===== config.mk =====
export PLATFORM = asap7
export DESIGN_NAME = initialization_sequence_controller
export DESIGN_NICKNAME = d
export VERILOG_FILES = /design/src/rtl/pic_8259a_pkg.sv /design/src/rtl/init_timeout_counter.sv /design/src/rtl/initialization_sequence_controller.sv
export SDC_FILE = /design/constraint.sdc
export NUM_CORES = 1
export LEC_CHECK = 0
export BUFFER_PORTS_ARGS = -buffer_cell BUFx2_ASAP7_75t_R
export CAP_MARGIN = 10
export CORE_MARGIN = 1
export CORE_UTILIZATION = 45
export CORNER = TC
export CTS_BUF_LIST = BUFx4_ASAP7_75t_R BUFx8_ASAP7_75t_R BUFx16f_ASAP7_75t_R
export CTS_CLUSTER_DIAMETER = 5
export DETAILED_ROUTE_END_ITERATION = 10
export HOLD_SLACK_MARGIN = 2.0
export PLACE_DENSITY_LB_ADDON = 0.05
export SETUP_SLACK_MARGIN = 15.0
export SYNTH_ARGS = -nofsm -noshare
export SYNTH_HDL_FRONTEND = slang
export SYNTH_SLANG_ARGS = --single-unit

===== constraint.sdc =====
# times in ps, capacitances in fF
create_clock -name clock -period 350 [get_ports clock]
set_clock_uncertainty 15 [all_clocks]
set_input_delay 52.5 -clock clock [delete_from_list [all_inputs] [get_ports clock]]
set_output_delay 52.5 -clock clock [all_outputs]
set_load 2 [all_outputs]

===== src/rtl/pic_8259a_pkg.sv =====
// Shared encodings for the 8259A command-word sequencer: FSM states and
// the ICW1/OCW3 bit positions used when decoding CPU writes.
package pic_8259a_pkg;

    typedef enum logic [2:0] {
        ST_IDLE      = 3'd0,
        ST_WAIT_ICW2 = 3'd1,
        ST_WAIT_ICW3 = 3'd2,
        ST_WAIT_ICW4 = 3'd3,
        ST_READY     = 3'd4
    } init_state_t;

    localparam int ICW1_IC4_BIT    = 0;
    localparam int ICW1_SNGL_BIT   = 1;
    localparam int ICW1_LTIM_BIT   = 3;
    localparam int ICW1_MARKER_BIT = 4;
    localparam int OCW3_SELECT_BIT = 3;

    function automatic logic is_wait_state(input init_state_t s);
        return (s == ST_WAIT_ICW2) || (s == ST_WAIT_ICW3) || (s == ST_WAIT_ICW4);
    endfunction

endpackage


===== src/rtl/init_timeout_counter.sv =====
// Counts cycles spent waiting for the rest of an initialization sequence;
// flags expiry on the last allowed cycle. Built only with INIT_TIMEOUT_EN.
module init_timeout_counter #(
    parameter int CYCLES = 1024
) (
    input  logic clock,
    input  logic reset_n,
    input  logic clear,
    input  logic run,
    output logic expired
);

    localparam int W = (CYCLES > 1) ? $clog2(CYCLES) : 1;
    localparam logic [W-1:0] LAST = W'(CYCLES - 1);

    logic [W-1:0] count;

    // Wraps at LAST so a write that beats expiry starts a fresh window.
    always_ff @(posedge clock or negedge reset_n) begin
        if (!reset_n) begin
            count <= '0;
        end else if (clear || !run || (count == LAST)) begin
            count <= '0;
        end else begin
            count <= count + 1'b1;
        end
    end

    assign expired = run && (count == LAST);

endmodule


===== src/rtl/initialization_sequence_controller.sv =====
// Classifies 8259A CPU writes into ICW1-4 / OCW1-3 strobes and tracks the
// ICW sequence. Define INIT_TIMEOUT_EN to abort stalled sequences.
module initialization_sequence_controller
    import pic_8259a_pkg::*;
#(
    parameter int INIT_TIMEOUT_CYCLES = 1024
) (
    input  logic       clock,
    input  logic       reset_n,
    input  logic       write_enable,
    input  logic       address_0,
    input  logic [7:0] internal_data_bus,
    output logic       write_initial_command_word_1,
    output logic       write_initial_command_word_2,
    output logic       write_initial_command_word_3,
    output logic       write_initial_command_word_4,
    output logic       write_operation_control_word_1,
    output logic       write_operation_control_word_2,
    output logic       write_operation_control_word_3,
    output logic       single_or_cascade_config,
    output logic       level_or_edge_triggered_config,
    output logic       initialization_done,
    output logic       initialization_timeout
);

    init_state_t state;
    logic        ic4;
    logic        icw1_write;
    logic        a0_write;
    logic        ocw2_write;
    logic        ocw3_write;
    logic        timeout_expired;

    assign icw1_write = write_enable && !address_0 &&  internal_data_bus[ICW1_MARKER_BIT];
    assign a0_write   = write_enable &&  address_0;
    assign ocw2_write = write_enable && !address_0 && !internal_data_bus[ICW1_MARKER_BIT]
                        && !internal_data_bus[OCW3_SELECT_BIT];
    assign ocw3_write = write_enable && !address_0 && !internal_data_bus[ICW1_MARKER_BIT]
                        &&  internal_data_bus[OCW3_SELECT_BIT];

`ifdef INIT_TIMEOUT_EN
    logic timeout_pulse;

    init_timeout_counter #(
        .CYCLES (INIT_TIMEOUT_CYCLES)
    ) u_timeout (
        .clock   (clock),
        .reset_n (reset_n),
        .clear   (icw1_write),
        .run     (is_wait_state(state)),
        .expired (timeout_expired)
    );

    assign initialization_timeout = timeout_pulse;
`else
    assign timeout_expired        = 1'b0;
    assign initialization_timeout = 1'b0;
`endif

    always_ff @(posedge clock or negedge reset_n) begin
        if (!reset_n) begin
            state                          <= ST_IDLE;
            ic4                            <= 1'b0;
            single_or_cascade_config       <= 1'b0;
            level_or_edge_triggered_config <= 1'b0;
            initialization_done            <= 1'b0;
            write_initial_command_word_1   <= 1'b0;
            write_initial_command_word_2   <= 1'b0;
            write_initial_command_word_3   <= 1'b0;
            write_initial_command_word_4   <= 1'b0;
            write_operation_control_word_1 <= 1'b0;
            write_operation_control_word_2 <= 1'b0;
            write_operation_control_word_3 <= 1'b0;
`ifdef INIT_TIMEOUT_EN
            timeout_pulse                  <= 1'b0;
`endif
        end else begin
            write_initial_command_word_1   <= 1'b0;
            write_initial_command_word_2   <= 1'b0;
            write_initial_command_word_3   <= 1'b0;
            write_initial_command_word_4   <= 1'b0;
            write_operation_control_word_1 <= 1'b0;
            write_operation_control_word_2 <= 1'b0;
            write_operation_control_word_3 <= 1'b0;
`ifdef INIT_TIMEOUT_EN
            timeout_pulse                  <= 1'b0;
`endif
            if (icw1_write) begin
                // ICW1 always (re)starts the sequence, whatever state we are in.
                state                          <= ST_WAIT_ICW2;
                initialization_done            <= 1'b0;
                write_initial_command_word_1   <= 1'b1;
                ic4                            <= internal_data_bus[ICW1_IC4_BIT];
                single_or_cascade_config       <= internal_data_bus[ICW1_SNGL_BIT];
                level_or_edge_triggered_config <= internal_data_bus[ICW1_LTIM_BIT];
            end else if (a0_write) begin
                case (state)
                    ST_WAIT_ICW2: begin
                        write_initial_command_word_2 <= 1'b1;
                        if (!single_or_cascade_config) begin
                            state <= ST_WAIT_ICW3;
                        end else if (ic4) begin
                            state <= ST_WAIT_ICW4;
                        end else begin
                            state               <= ST_READY;
                            initialization_done <= 1'b1;
                        end
                    end
                    ST_WAIT_ICW3: begin
                        write_initial_command_word_3 <= 1'b1;
                        if (ic4) begin
                            state <= ST_WAIT_ICW4;
                        end else begin
                            state               <= ST_READY;
                            initialization_done <= 1'b1;
                        end
                    end
                    ST_WAIT_ICW4: begin
                        write_initial_command_word_4 <= 1'b1;
                        state                        <= ST_READY;
                        initialization_done          <= 1'b1;
                    end
                    ST_READY: begin
                        write_operation_control_word_1 <= 1'b1;
                    end
                    default: begin
                    end
                endcase
            end else if (timeout_expired) begin
                // Dropped OCW-pattern writes do not count as progress.
                state <= ST_IDLE;
`ifdef INIT_TIMEOUT_EN
                timeout_pulse <= 1'b1;
`endif
            end else if (state == ST_READY) begin
                write_operation_control_word_2 <= ocw2_write;
                write_operation_control_word_3 <= ocw3_write;
            end
        end
    end

endmodule


# --- After elaboration in Yosys (flattened, before gate mapping) ---
# Index checks and enable logic that the tools add are counted.
op_classes:
  eq_ne: 5
  n_mux: 29
  n_reduce_logical: 13
op_table:
  columns: ["operator", "n"]
  rows:
  - ["two-way mux 1 bit", 23]
  - ["two-way mux 3 bit", 4]
  - ["one-hot mux 3 bit (3 select lines)", 1]
  - ["equality test 3 x 2 -> 1 bit (second input constant)", 2]
  - ["logical AND 1 bit", 6]
  - ["nonzero test 4 bit", 1]
  - ["equality test 3 x 1 -> 1 bit (second input constant)", 1]
  - ["equality test 3 bit (second input constant)", 1]
  - ["logical NOT 1 bit", 3]
  - ["!= test 3 bit (second input constant)", 1]
  - ["one-hot mux 1 bit (3 select lines)", 1]
  - ["AND reduction 3 bit", 1]
  - ["AND reduction 2 bit", 1]
  - ["nonzero test 2 bit", 1]
totals:
  register_bits: 14
  input_bits: 12
  output_inout_bits: 11
  elab_cells: 59

# --- Logic depth before layout (Yosys ltp) ---
# Gate-level depths: netlist (run 1).
depth:
  ltp_word: 7
  ltp_mapped: 4
  depth_no_buf: 3

# --- Worst setup path before layout (run 1) ---
# No wires, ideal clock.
synth_timing:
  path_type: "flip-flop to flip-flop"
  start: "reg state[0]"
  end: "reg write_operation_control_word_2"
  setup_time_ps: 23.4
  t_arrival_ps: 153.9
  required_time_ps: 311.6
  path_slack_ps: 157.7
  stages_incl_launch_ff: 5
  path_buffers: 1
  synth_period_minus_slack_ps: 192.3
  cell_sequence: "DFFASRHQNx1 > BUFx4f > NAND2x2 > OR5x1 > NOR2x1"
synth_via:
  elab_chain_cells: 4
synth_rtl:
  columns: ["element", "line_no", "source"]
  rows:
  - ["start, declared", "initialization_sequence_controller.sv:26", "init_state_t state;"]
  - ["start signal, assigned", "initialization_sequence_controller.sv:62", "state <= ST_IDLE;"]
  - ["start signal, assigned", "initialization_sequence_controller.sv:90", "state <= ST_WAIT_ICW2;"]
  - ["start signal, assigned", "initialization_sequence_controller.sv:101", "state <= ST_WAIT_ICW3;"]
  - ["equality test 3 bit", "initialization_sequence_controller.sv:135", "end else if (state == ST_READY) begin"]
  - ["two-way mux 1 bit", "initialization_sequence_controller.sv:135", null]
  - ["two-way mux 1 bit", "initialization_sequence_controller.sv:96", "end else if (a0_write) begin"]
  - ["two-way mux 1 bit", "initialization_sequence_controller.sv:88", "if (icw1_write) begin"]
  - ["end signal, assigned", "initialization_sequence_controller.sv:136", "write_operation_control_word_2 <= ocw2_write;"]
  - ["end, declared", "initialization_sequence_controller.sv:18", "output logic write_operation_control_word_2,"]
# Every way passes these cells.
# A chain may end at the register's enable or synchronous reset.

# --- Worst setup path after layout (run 1) ---
layout_timing:
  start: "reg single_or_cascade_config"
  end: "out single_or_cascade_config"
layout_lines:
  columns: ["element", "line_no", "source"]
  rows:
  - ["start, declared", "initialization_sequence_controller.sv:20", "output logic single_or_cascade_config,"]
  - ["start signal, assigned", "initialization_sequence_controller.sv:94", "single_or_cascade_config <= internal_data_bus[ICW1_SNGL_BIT];"]
# No word-level cell between the ends.

==> run_results.csv, run 1 <==
group,metric,value,unit
logic_synthesis,yosysSeqAreaShare,51.1,%
hold_path,hp-class,"in -> async",
routing,drtIter0Drc,1,
floorplanning,io_pins,23,
power_and_ir_drop,p_leak,7.81,nW
routing,vias_per_cell,5.21,
routing,wl_per_cell,1.19,um
global_routing,grt_pass1_vias,696,
sta,max_freq,4.50,GHz
global_routing,globalRouteOverflowTotal,0,
power_and_ir_drop,internal_power,0.0901,mW
clocking,clock_latency,49,ps
logic_synthesis,yosysTopAreaCell,"DFFASRHQNx1",
sta,min_period_over_period,63.5,%
sta,hold_viol_final,0,
floorplanning,start_util,47.6,%
power_and_ir_drop,power_switching,0.0549,mW
floorplanning,die_w,6.80,um
floorplanning,fp-row-count,17,
cells_and_area,utilization,60.3,%
clocking,cts_max_path_buffers,2,
cells_and_area,most-common-layout-cells,"BUFx2 (19), INVx1 (18), DFFASRHQNx1 (14), TIEHIx1 (14), AND4x1 (4)",
setup_path,crit_path_start_kind,"flip-flop",
cells_and_area,final_layout_size_suffix_gt1_share,33.7,%
global_routing,grt_usage,5.15,%
sta,tightestPinTransition,91.9,ps
setup_path,critPathArrivalTime,155,ps
sta,fin_hold_ws,6.01,ps
power_and_ir_drop,sw_frac_of_total,37.9,%
clocking,cts_sinks,14,
logic_synthesis,yosysWarnings,1,
clocking,cts_buffers,3,
setup_path,ff2ff_setup_slack,130,ps
setup_path,timing_worst_setup_path_type,"reg -> out",
placed_design,io_buffers,17,
cells_and_area,syn2layout_area_growth,26.7,%
floorplanning,core_area,21.8,um2
cells_and_area,final_common_cell,"BUFx2",
job,drv_cap,0,
logic_synthesis,synthDistinctLibCells,28,
placed_design,gp_congestion,0.475,
sta,finalSetupViolations,0,
sta,finalCriticalPeriod,222,ps
setup_path,worst_setup_path_end_kind,"output port",
setup_path,regToRegEndpoint,"state[0]$_DFFE_PN0P_",
sta,setup_tns,0,ps
setup_path,timing.rr.start,"state[1]$_DFFE_PN0P_",
setup_path,crit_required,283,ps
status,status,"finished, final reports clean",
clocking,htree_levels,1,
cells_and_area,fillers,121,
setup_path,worstRegToRegCells,3,
routing,vias,704,
sta,maxSlewHeadroom,71.3,%
logic_synthesis,ys_ff_latch,14,
floorplanning,die_y,6.80,um
logic_synthesis,netlist_area,10.4,um2
routing,finalWirelength,160,um
logic_synthesis,syn_inst,70,
power_and_ir_drop,pwr-share-seq,45.2,%
global_routing,grt_start_max_net_pins,15,
logic_synthesis,synth_area_leaders,"DFFASRHQNx1 (51%), INVx1 (7.6%), AO31x2 (4.5%), AND4x1 (3.9%), BUFx6f (2.8%)",
sta,rsz0062_at_grt,"false",
floorplanning,fp.dieArea,46.3,um2
power_and_ir_drop,ir_worst_vdd,4.12,mV
clocking,cts_tree,"built",
cells_and_area,num_antenna_cells,0,
power_and_ir_drop,p_per_area,11000,nW/um2
power_and_ir_drop,power.share.combinational,34.4,%
routing,antenna_left,0,
routing,drc_errors,0,
clocking,cts_resized,0,
placed_design,dp_hpwl,126,um
clocking,clkSlewWorstSetupHoldPaths,17,ps
logic_synthesis,synth_top_area_share,51.1,%
sta,finalMaxSlewViolations,0,
logic_synthesis,post_synth.cell_area_avg,0.148,um2
clocking,cts-root-buf,"BUFx4",
routing,first_pass_iters,2,
setup_path,cp_max_fo,2,
cells_and_area,final_nets,115,
global_routing,grt_pass1_wl,286,um
power_and_ir_drop,clockPowerShare,20.4,%
==> cell families (layout without fill, tap and decap cells) <==
kind of cell	Yosys count	count (layout)	share of synthesized area, %
AO/OA/AOI/OAI	12	12	16.2
flip-flops	14	14	51.1
AND/OR/NAND/NOR	19	19	19.0
buffers and inverters	23	41	12.9
other	2	15	0.843
==> sequential cells by signal (all words and copies together), names as in the netlist <==
signal and count:
write_operation_control_word_1 1, initialization_done 1, write_initial_command_word_3 1, single_or_cascade_config 1
write_initial_command_word_2 1, ic4 1, write_initial_command_word_1 1, write_operation_control_word_3 1
level_or_edge_triggered_config 1, state 3, write_operation_control_word_2 1, write_initial_command_word_4 1
==> power groups by stage <==
stage | registers, mW | clock network, mW | logic, mW
2_1_floorplan | 0.0567 | 0 | 0.0554
3_3_place_gp | 0.0663 | 0 | 0.0490
4_1_cts | 0.0655 | 0.0299 | 0.0500
5_1_grt | 0.0666 | 0.0313 | 0.0529
3_5_place_dp | 0.0664 | 0 | 0.0496
6_report | 0.0655 | 0.0296 | 0.0499
==> repair_timing <==
item                                    in CTS  in global routing
hold endpoints to repair                    15                  0
endpoints found under the setup margin       0                  0
hold buffers                                 2                  0
setup buffers                                0                  0
==> critical path: stages, from the launching register on <==
cell         delay [ps]
DFFASRHQNx1          65
INVx1                17
BUFx2                24
==> stage by stage <==
step / setup WS [ps] / cell area (um2) / std cells / total power [mW]
after floorplan: 158 / 10.9 / 83 / 0.112
after global placement: 134 / 12.7 / 130 / 0.115
after detailed placement: 134 / 12.7 / 130 / 0.116
after CTS: 127 / 13.2 / 135 / 0.145
after global routing: 121 / 13.2 / 135 / 0.151
final: 128 / 13.2 / 135 / 0.145
==> worst max-delay path by stage <==
stage	cells past startpoint	start	slack (ps)	to
6_report	2	single_or_cascade_config$_DFFE_PN0P_	128	single_or_cascade_config
5_1_grt	2	single_or_cascade_config$_DFFE_PN0P_	121	single_or_cascade_config
4_1_cts	2	single_or_cascade_config$_DFFE_PN0P_	127	single_or_cascade_config
3_5_place_dp	3	state[1]$_DFFE_PN0P_	134	write_operation_control_word_3$_DFF_PN0_
3_3_place_gp	3	state[1]$_DFFE_PN0P_	134	write_operation_control_word_3$_DFF_PN0_
2_1_floorplan	4	state[0]$_DFFE_PN0P_	158	write_operation_control_word_2$_DFF_PN0_
==> synthesized netlist by cell type <==
master	n
AND3x4	1
AO21x2	1
AOI21x1	1
AO211x2	1
AO32x1	1
BUFx4f	1
AND3x1	3
AND5x1	1
BUFx2	1
INVx3	1
OR3x2	1
AND4x1	4
NOR2x1	3
NAND2x1	1
OR5x1	1
INVx1	18
DFFASRHQNx1	14
AND2x2	2
OR2x2	1
AO21x1	3
OAI21x1	1
AOI22x1	1
AO31x2	2
BUFx6f	2
OA211x2	1
TIEHIx1	1
TIELOx1	1
NAND2x2	1
==> layout make-up <==
| cell class | count | area [um2] | area share (%) |
|---|---|---|---|
| Tap cell | 34 | 0.991 | 7.54 |
| Sequential cell | 14 | 5.31 | 40.4 |
| Tie cell | 15 | 0.656 | 4.99 |
| Timing Repair Buffer | 19 | 1.39 | 10.5 |
| Clock buffer | 3 | 0.306 | 2.33 |
| Multi-Input combinational cell | 31 | 3.65 | 27.7 |
| Inverter | 19 | 0.860 | 6.54 |
==> layer usage <==
layer	global-route usage [%]	vias to the layer above	share of wire (%)	routed length, um
M5	3.32	0	5.0	8
M4	2.29	12	12	19
M3	9.96	47	46	74
M6	0	0	0	0
M1	-	270	-	-
M2	9.92	375	36	57
M7	0	-	0	0
(Power assumes the default switching activity.)
==> inputs of run 2 (changes only) <==
- clock period: 350 -> 185 ps (I/O delays scaled with it)
==> run 2 against run 1 <==
The flow now finishes with violations (setup timing). Core utilization rose by 10 points. Worst hold slack lost 0.25 ps. Highest routed layer unchanged. Clock power grew to 2.6 times the previous value.
==> run_results.csv, run 2 (synthesis results as in run 1) <==
group,metric,value,unit
status,status,"finished with violations",
status,violations,"setup timing",
hold_path,hp-class,"in -> reg",
floorplanning,fp.dieArea,46.3,um2
setup_path,cp_max_fo,6,
sta,tightestPinTransition,60.9,ps
clocking,clkSlewWorstSetupHoldPaths,18,ps
clocking,cts-root-buf,"BUFx4",
placed_design,dp_slack,-9.84,ps
placed_design,io_buffers,17,
sta,rsz0062_at_grt,"true",
global_routing,globalRouteOverflowTotal,0,
global_routing,grt_start_max_net_pins,15,
clocking,clock_latency,49,ps
setup_path,endpoint,"state[0]$_DFFE_PN0P_",
routing,wl_per_cell,1.27,um
placed_design,post-place-cells,138,
cells_and_area,multi_input_area,3.76,um2
sta,finalSetupViolations,9,
sta,finalCriticalPeriod,193,ps
setup_path,worstPathCellList,"BUFx6f -> OAI21x1 -> AND5x1 -> AO21x2",
cells_and_area,most-common-layout-cells,"BUFx3 (20), INVx1 (15), BUFx2 (15)",
cells_and_area,largest_reg_flops,3,
cells_and_area,fillers,117,
floorplanning,die_w,6.80,um
setup_path,timing_worst_setup_path_type,"reg -> reg",
global_routing,grt_usage,6.15,%
floorplanning,start_util,47.6,%
clocking,cts_tree,"built",
sta,fin_hold_ws,5.76,ps
sta,setup_slack,-8.11,ps
cells_and_area,final_nets,134,
setup_path,worst_setup_path_end_kind,"flip-flop",
cells_and_area,layout.cells.non_filler,155,
sta,hold_viol_final,0,
power_and_ir_drop,p_total,0.365,mW
clocking,htree_levels,1,
setup_path,max_stage_delay,61,ps
floorplanning,core_area,21.8,um2
global_routing,grt_pass1_wl,332,um
cells_and_area,seq_area,5.31,um2
setup_path,crit_path_start_kind,"flip-flop",
setup_path,critPathArrivalTime,213,ps
placed_design,gp_congestion,0.476,
routing,drc_errors,0,
cells_and_area,utilization,70.6,%
sta,min_period_over_period,104,%
floorplanning,fp-row-count,17,
clocking,cts_buffers,3,
setup_path,cp_slowest_cell,"DFFASRHQNx1",
power_and_ir_drop,p_leak,11.1,nW
cells_and_area,syn2layout_area_growth,48.3,%
setup_path,regToRegEndpoint,"state[0]$_DFFE_PN0P_",
routing,vias,790,
setup_path,crit_required,205,ps
global_routing,grt_pass1_vias,797,
placed_design,dp_hpwl,143,um
routing,first_pass_iters,2,
setup_path,cpLargestDelayFamily,"flip-flops",
clocking,cts_sinks,14,
clocking,cts_max_path_buffers,2,
setup_path,ff2ff_setup_slack,-8,ps
setup_path,timing.rr.start,"state[0]$_DFFE_PN0P_",
setup_path,crit_start,"state[0]$_DFFE_PN0P_",
floorplanning,die_y,6.80,um
cells_and_area,final_layout_size_suffix_gt1_share,47.9,%
setup_path,worstRegToRegCells,4,
sta,max_freq,5.18,GHz
sta,finalMaxSlewViolations,0,
routing,finalWirelength,197,um
routing,vias_per_cell,5.10,
power_and_ir_drop,p_per_area,23700,nW/um2
routing,drtIter0Drc,8,
cells_and_area,final_common_cell,"BUFx3",
cells_and_area,num_antenna_cells,0,
setup_path,timing.critical_path.buf_inv,1,
job,drv_cap,0,
power_and_ir_drop,ir_worst_vdd,10.3,mV
sta,maxSlewHeadroom,81.0,%
routing,antenna_left,0,
setup_path,worst-path-stages,4,
floorplanning,io_pins,23,
cells_and_area,top_register,"state",
==> run 2: changes by cell type in the layout (fill, tap and decap cells not counted), sizes merged <==
cell  change
BUF      +20
==> run 2: worst min-delay path by stage <==
stage	from	depth (start not counted)	slack [ps]	endpoint
global placement	reset_n	1	21	level_or_edge_triggered_config$_DFFE_PN0P_
global route	internal_data_bus[3]	4	5	write_operation_control_word_2$_DFF_PN0_
detailed placement	reset_n	1	21	level_or_edge_triggered_config$_DFFE_PN0P_
CTS	internal_data_bus[3]	4	4	write_operation_control_word_3$_DFF_PN0_
floorplan	reset_n	0	-8	ic4$_DFFE_PN0P_
finish	internal_data_bus[3]	4	6	write_operation_control_word_2$_DFF_PN0_
==> run 2: what timing repair did <==
action / 4_1_cts / 5_1_grt
cloned: 0 / 0
pin swaps: 7 / 3
endpoints found under the setup margin: 20 / 20
setup buffers: 3 / 3
gates resized for setup: 15 / 4
endpoints found under the hold margin: 19 / 0
hold buffers: 8 / 0
==> run 2: layout make-up <==
cell class	instances	area share (%)
Clock buffer	4	3.12
Multi-Input combinational cell	31	24.4
Timing Repair Buffer	38	21.3
Tap cell	34	6.44
Inverter	19	5.97
Sequential cell	14	34.5
Tie cell	15	4.26
==> run 2: power breakdown <==
group / switching (mW) / internal (mW) / leakage, nW
clock: 0.0294 / 0.0472 / 0.597
combinational: 0.0860 / 0.0991 / 8.29
sequential: 0.00957 / 0.0939 / 2.21
==> run 2: per-layer routing <==
metal,vias to the layer above,GRT usage (%),wire (um)
M1,309,-,-
M4,14,3.15,24
M7,-,0,0
M6,0,0,0
M3,60,12.7,102
M5,0,3.12,11
M2,407,11.2,58
==> run 2: tightest hold or removal path, cell delays in order <==
cell and delay, ps:
BUFx2 14, BUFx2 17, BUFx2 17, NOR2x1 9
==> run 2: metrics by stage <==
stage                     TNS, ps  instance area (um2)
after global routing        -90.7                 15.4
after detailed placement    -32.2                 13.6
after global placement      -28.0                 13.6
after CTS                   -35.6                 15.2
final                       -41.4                 15.4
after floorplan             -15.1                 11.0
==> inputs of run 3 (changes only) <==
- CORE_UTILIZATION: 45 -> 46
==> run 3 against run 2 <==
The flow still finishes with violations (setup timing). First-iteration DRC count rose to 2.5 times the previous value. Worst hold slack got worse by 3.0 ps. Worst setup slack worse by 4.4 ps. Combinational power is essentially flat. Flip-flop and latch count did not move. Clock power is 1% lower. Largest power group unchanged.
==> run_results.csv, run 3 (synthesis results as in run 1) <==
group,metric,value,unit
status,status,"finished with violations",
status,violations,"setup timing",
sta,finalMaxSlewViolations,0,
sta,setup_slack,-12.5,ps
clocking,clkSlewWorstSetupHoldPaths,18,ps
floorplanning,core_area,21.6,um2
sta,finalSetupViolations,8,
global_routing,globalRouteOverflowTotal,0,
cells_and_area,syn2layout_area_growth,48.0,%
routing,drc_errors,0,
job,drv_cap,0,
floorplanning,fp-row-count,17,
floorplanning,die_w,6.75,um
placed_design,gp_congestion,0.476,
routing,first_pass_iters,2,
floorplanning,fp.dieArea,45.6,um2
setup_path,crit_required,202,ps
cells_and_area,final_layout_size_suffix_gt1_share,47.5,%
routing,vias,792,
floorplanning,io_pins,23,
routing,dr_wl_m4,21,um
clocking,cts_tree,"built",
sta,finalCriticalPeriod,198,ps
setup_path,timing_worst_setup_path_type,"reg -> reg",
clocking,cts_sinks,14,
floorplanning,die_y,6.75,um
placed_design,post-place-cells,138,
setup_path,cp_max_fo,3,
cells_and_area,final_common_cell,"BUFx3",
cells_and_area,num_antenna_cells,0,
routing,antenna_left,0,
clocking,cts_buffers,3,
clocking,cts-root-buf,"BUFx4",
sta,hold_viol_final,0,
power_and_ir_drop,p_leak,11.1,nW
cells_and_area,most-common-layout-cells,"BUFx3 (18), INVx1 (15), BUFx2 (15)",
global_routing,grt_usage,5.87,%
global_routing,grt_start_max_net_pins,15,
clocking,clock_latency,49,ps
setup_path,max_stage_delay,64,ps
sta,max_freq,5.06,GHz
setup_path,critPathArrivalTime,215,ps
floorplanning,start_util,48.1,%
cells_and_area,final_nets,133,
cells_and_area,utilization,71.3,%
setup_path,cp_slowest_cell,"DFFASRHQNx1",
placed_design,dp_hpwl,140,um
routing,vias_per_cell,5.14,
power_and_ir_drop,ir_worst_vdd,9.56,mV
sta,min_period_over_period,107,%
clocking,cts_max_path_buffers,2,
setup_path,worstPathCellList,"BUFx3 -> OAI21x1 -> AND5x1 -> AO21x2",
placed_design,io_buffers,17,
routing,drtIter0Drc,20,
clocking,htree_levels,1,
sta,rsz0062_at_grt,"true",
sta,maxSlewHeadroom,81.4,%
hold_path,hp-class,"in -> reg",
setup_path,worst_setup_path_end_kind,"flip-flop",
global_routing,grt_pass1_wl,322,um
setup_path,crit_path_start_kind,"flip-flop",
cells_and_area,layout.cells.non_filler,154,
routing,m2_length,64,um
power_and_ir_drop,p_per_area,23600,nW/um2
routing,wl_per_cell,1.22,um
cells_and_area,top_register,"state",
global_routing,grt_pass1_vias,779,
routing,wl_m3,95,um
sta,tightestPinTransition,59.5,ps
cells_and_area,largest_reg_flops,3,
routing,finalWirelength,188,um
==> run 3: power by group <==
group	internal [mW]	switching, mW
clock	0.0472	0.0284
combinational	0.0967	0.0850
sequential	0.0939	0.0109
==> run 3: worst paths after layout <==
check                                                      startpoint                                         end  slack, ps  cells after the start
hold reg to reg            level_or_edge_triggered_config$_DFFE_PN0P_  level_or_edge_triggered_config$_DFFE_PN0P_         59                      2
max in group asynchronous                                     reset_n                        state[2]$_DFFE_PN0P_        123                      4
min in group asynchronous                                     reset_n        single_or_cascade_config$_DFFE_PN0P_         14                      4
hold / removal                                   internal_data_bus[4]    write_operation_control_word_3$_DFF_PN0_          3                      3
setup / recovery                 single_or_cascade_config$_DFFE_PN0P_                        state[0]$_DFFE_PN0P_        -13                      4
setup reg to reg                 single_or_cascade_config$_DFFE_PN0P_                        state[0]$_DFFE_PN0P_        -13                      4
==> run 3: cell type report <==
cell class                 count  area, um2
multi-input combinational     31       3.76
clock buffer                   4      0.481
sequential                    14       5.31
timing repair buffer          37       3.25
inverter                      19      0.919
tie                           15      0.656
tap                           34      0.991
fill                         114       6.20
==> run 3: stage by stage <==
| stage | setup TNS [ps] | cell area, um2 | total power, mW | setup slack, ps | hold WS [ps] |
|---|---|---|---|---|---|
| after floorplan | -15.1 | 11.0 | 0.217 | -3.75 | -8.41 |
| after global placement | -29.9 | 13.6 | 0.255 | -8.26 | 20.6 |
| after detailed placement | -31.2 | 13.6 | 0.257 | -8.09 | 20.8 |
| after CTS | -39.8 | 15.2 | 0.354 | -9.68 | 2.44 |
| after global routing | -73.7 | 15.4 | 0.374 | -14.3 | 4.11 |
| final | -45.1 | 15.4 | 0.362 | -12.5 | 2.74 |
==> run 3: per-layer routing <==
metal | GRT usage (%) | part of all wire, %
M7 | 0 | 0
M6 | 0 | 0
M5 | 2.56 | 4.3
M4 | 2.79 | 11
M3 | 11.8 | 51
M2 | 11.7 | 34
==> run 3: worst max-delay path, delay by kind of cell (launching register included) <==
kind,cells,cell delay [ps]
AOI/OAI and AO/OA,2,36
buffers and inverters,1,25
DFF,1,64
and+or+nand+nor,1,40
==> run 3: what timing repair did <==
action,in CTS,in global routing
setup buffers,4,0
pin swaps,7,4
endpoints found under the hold margin,19,0
hold buffers,8,0
setup endpoints to repair,19,19
gates resized for setup,14,4
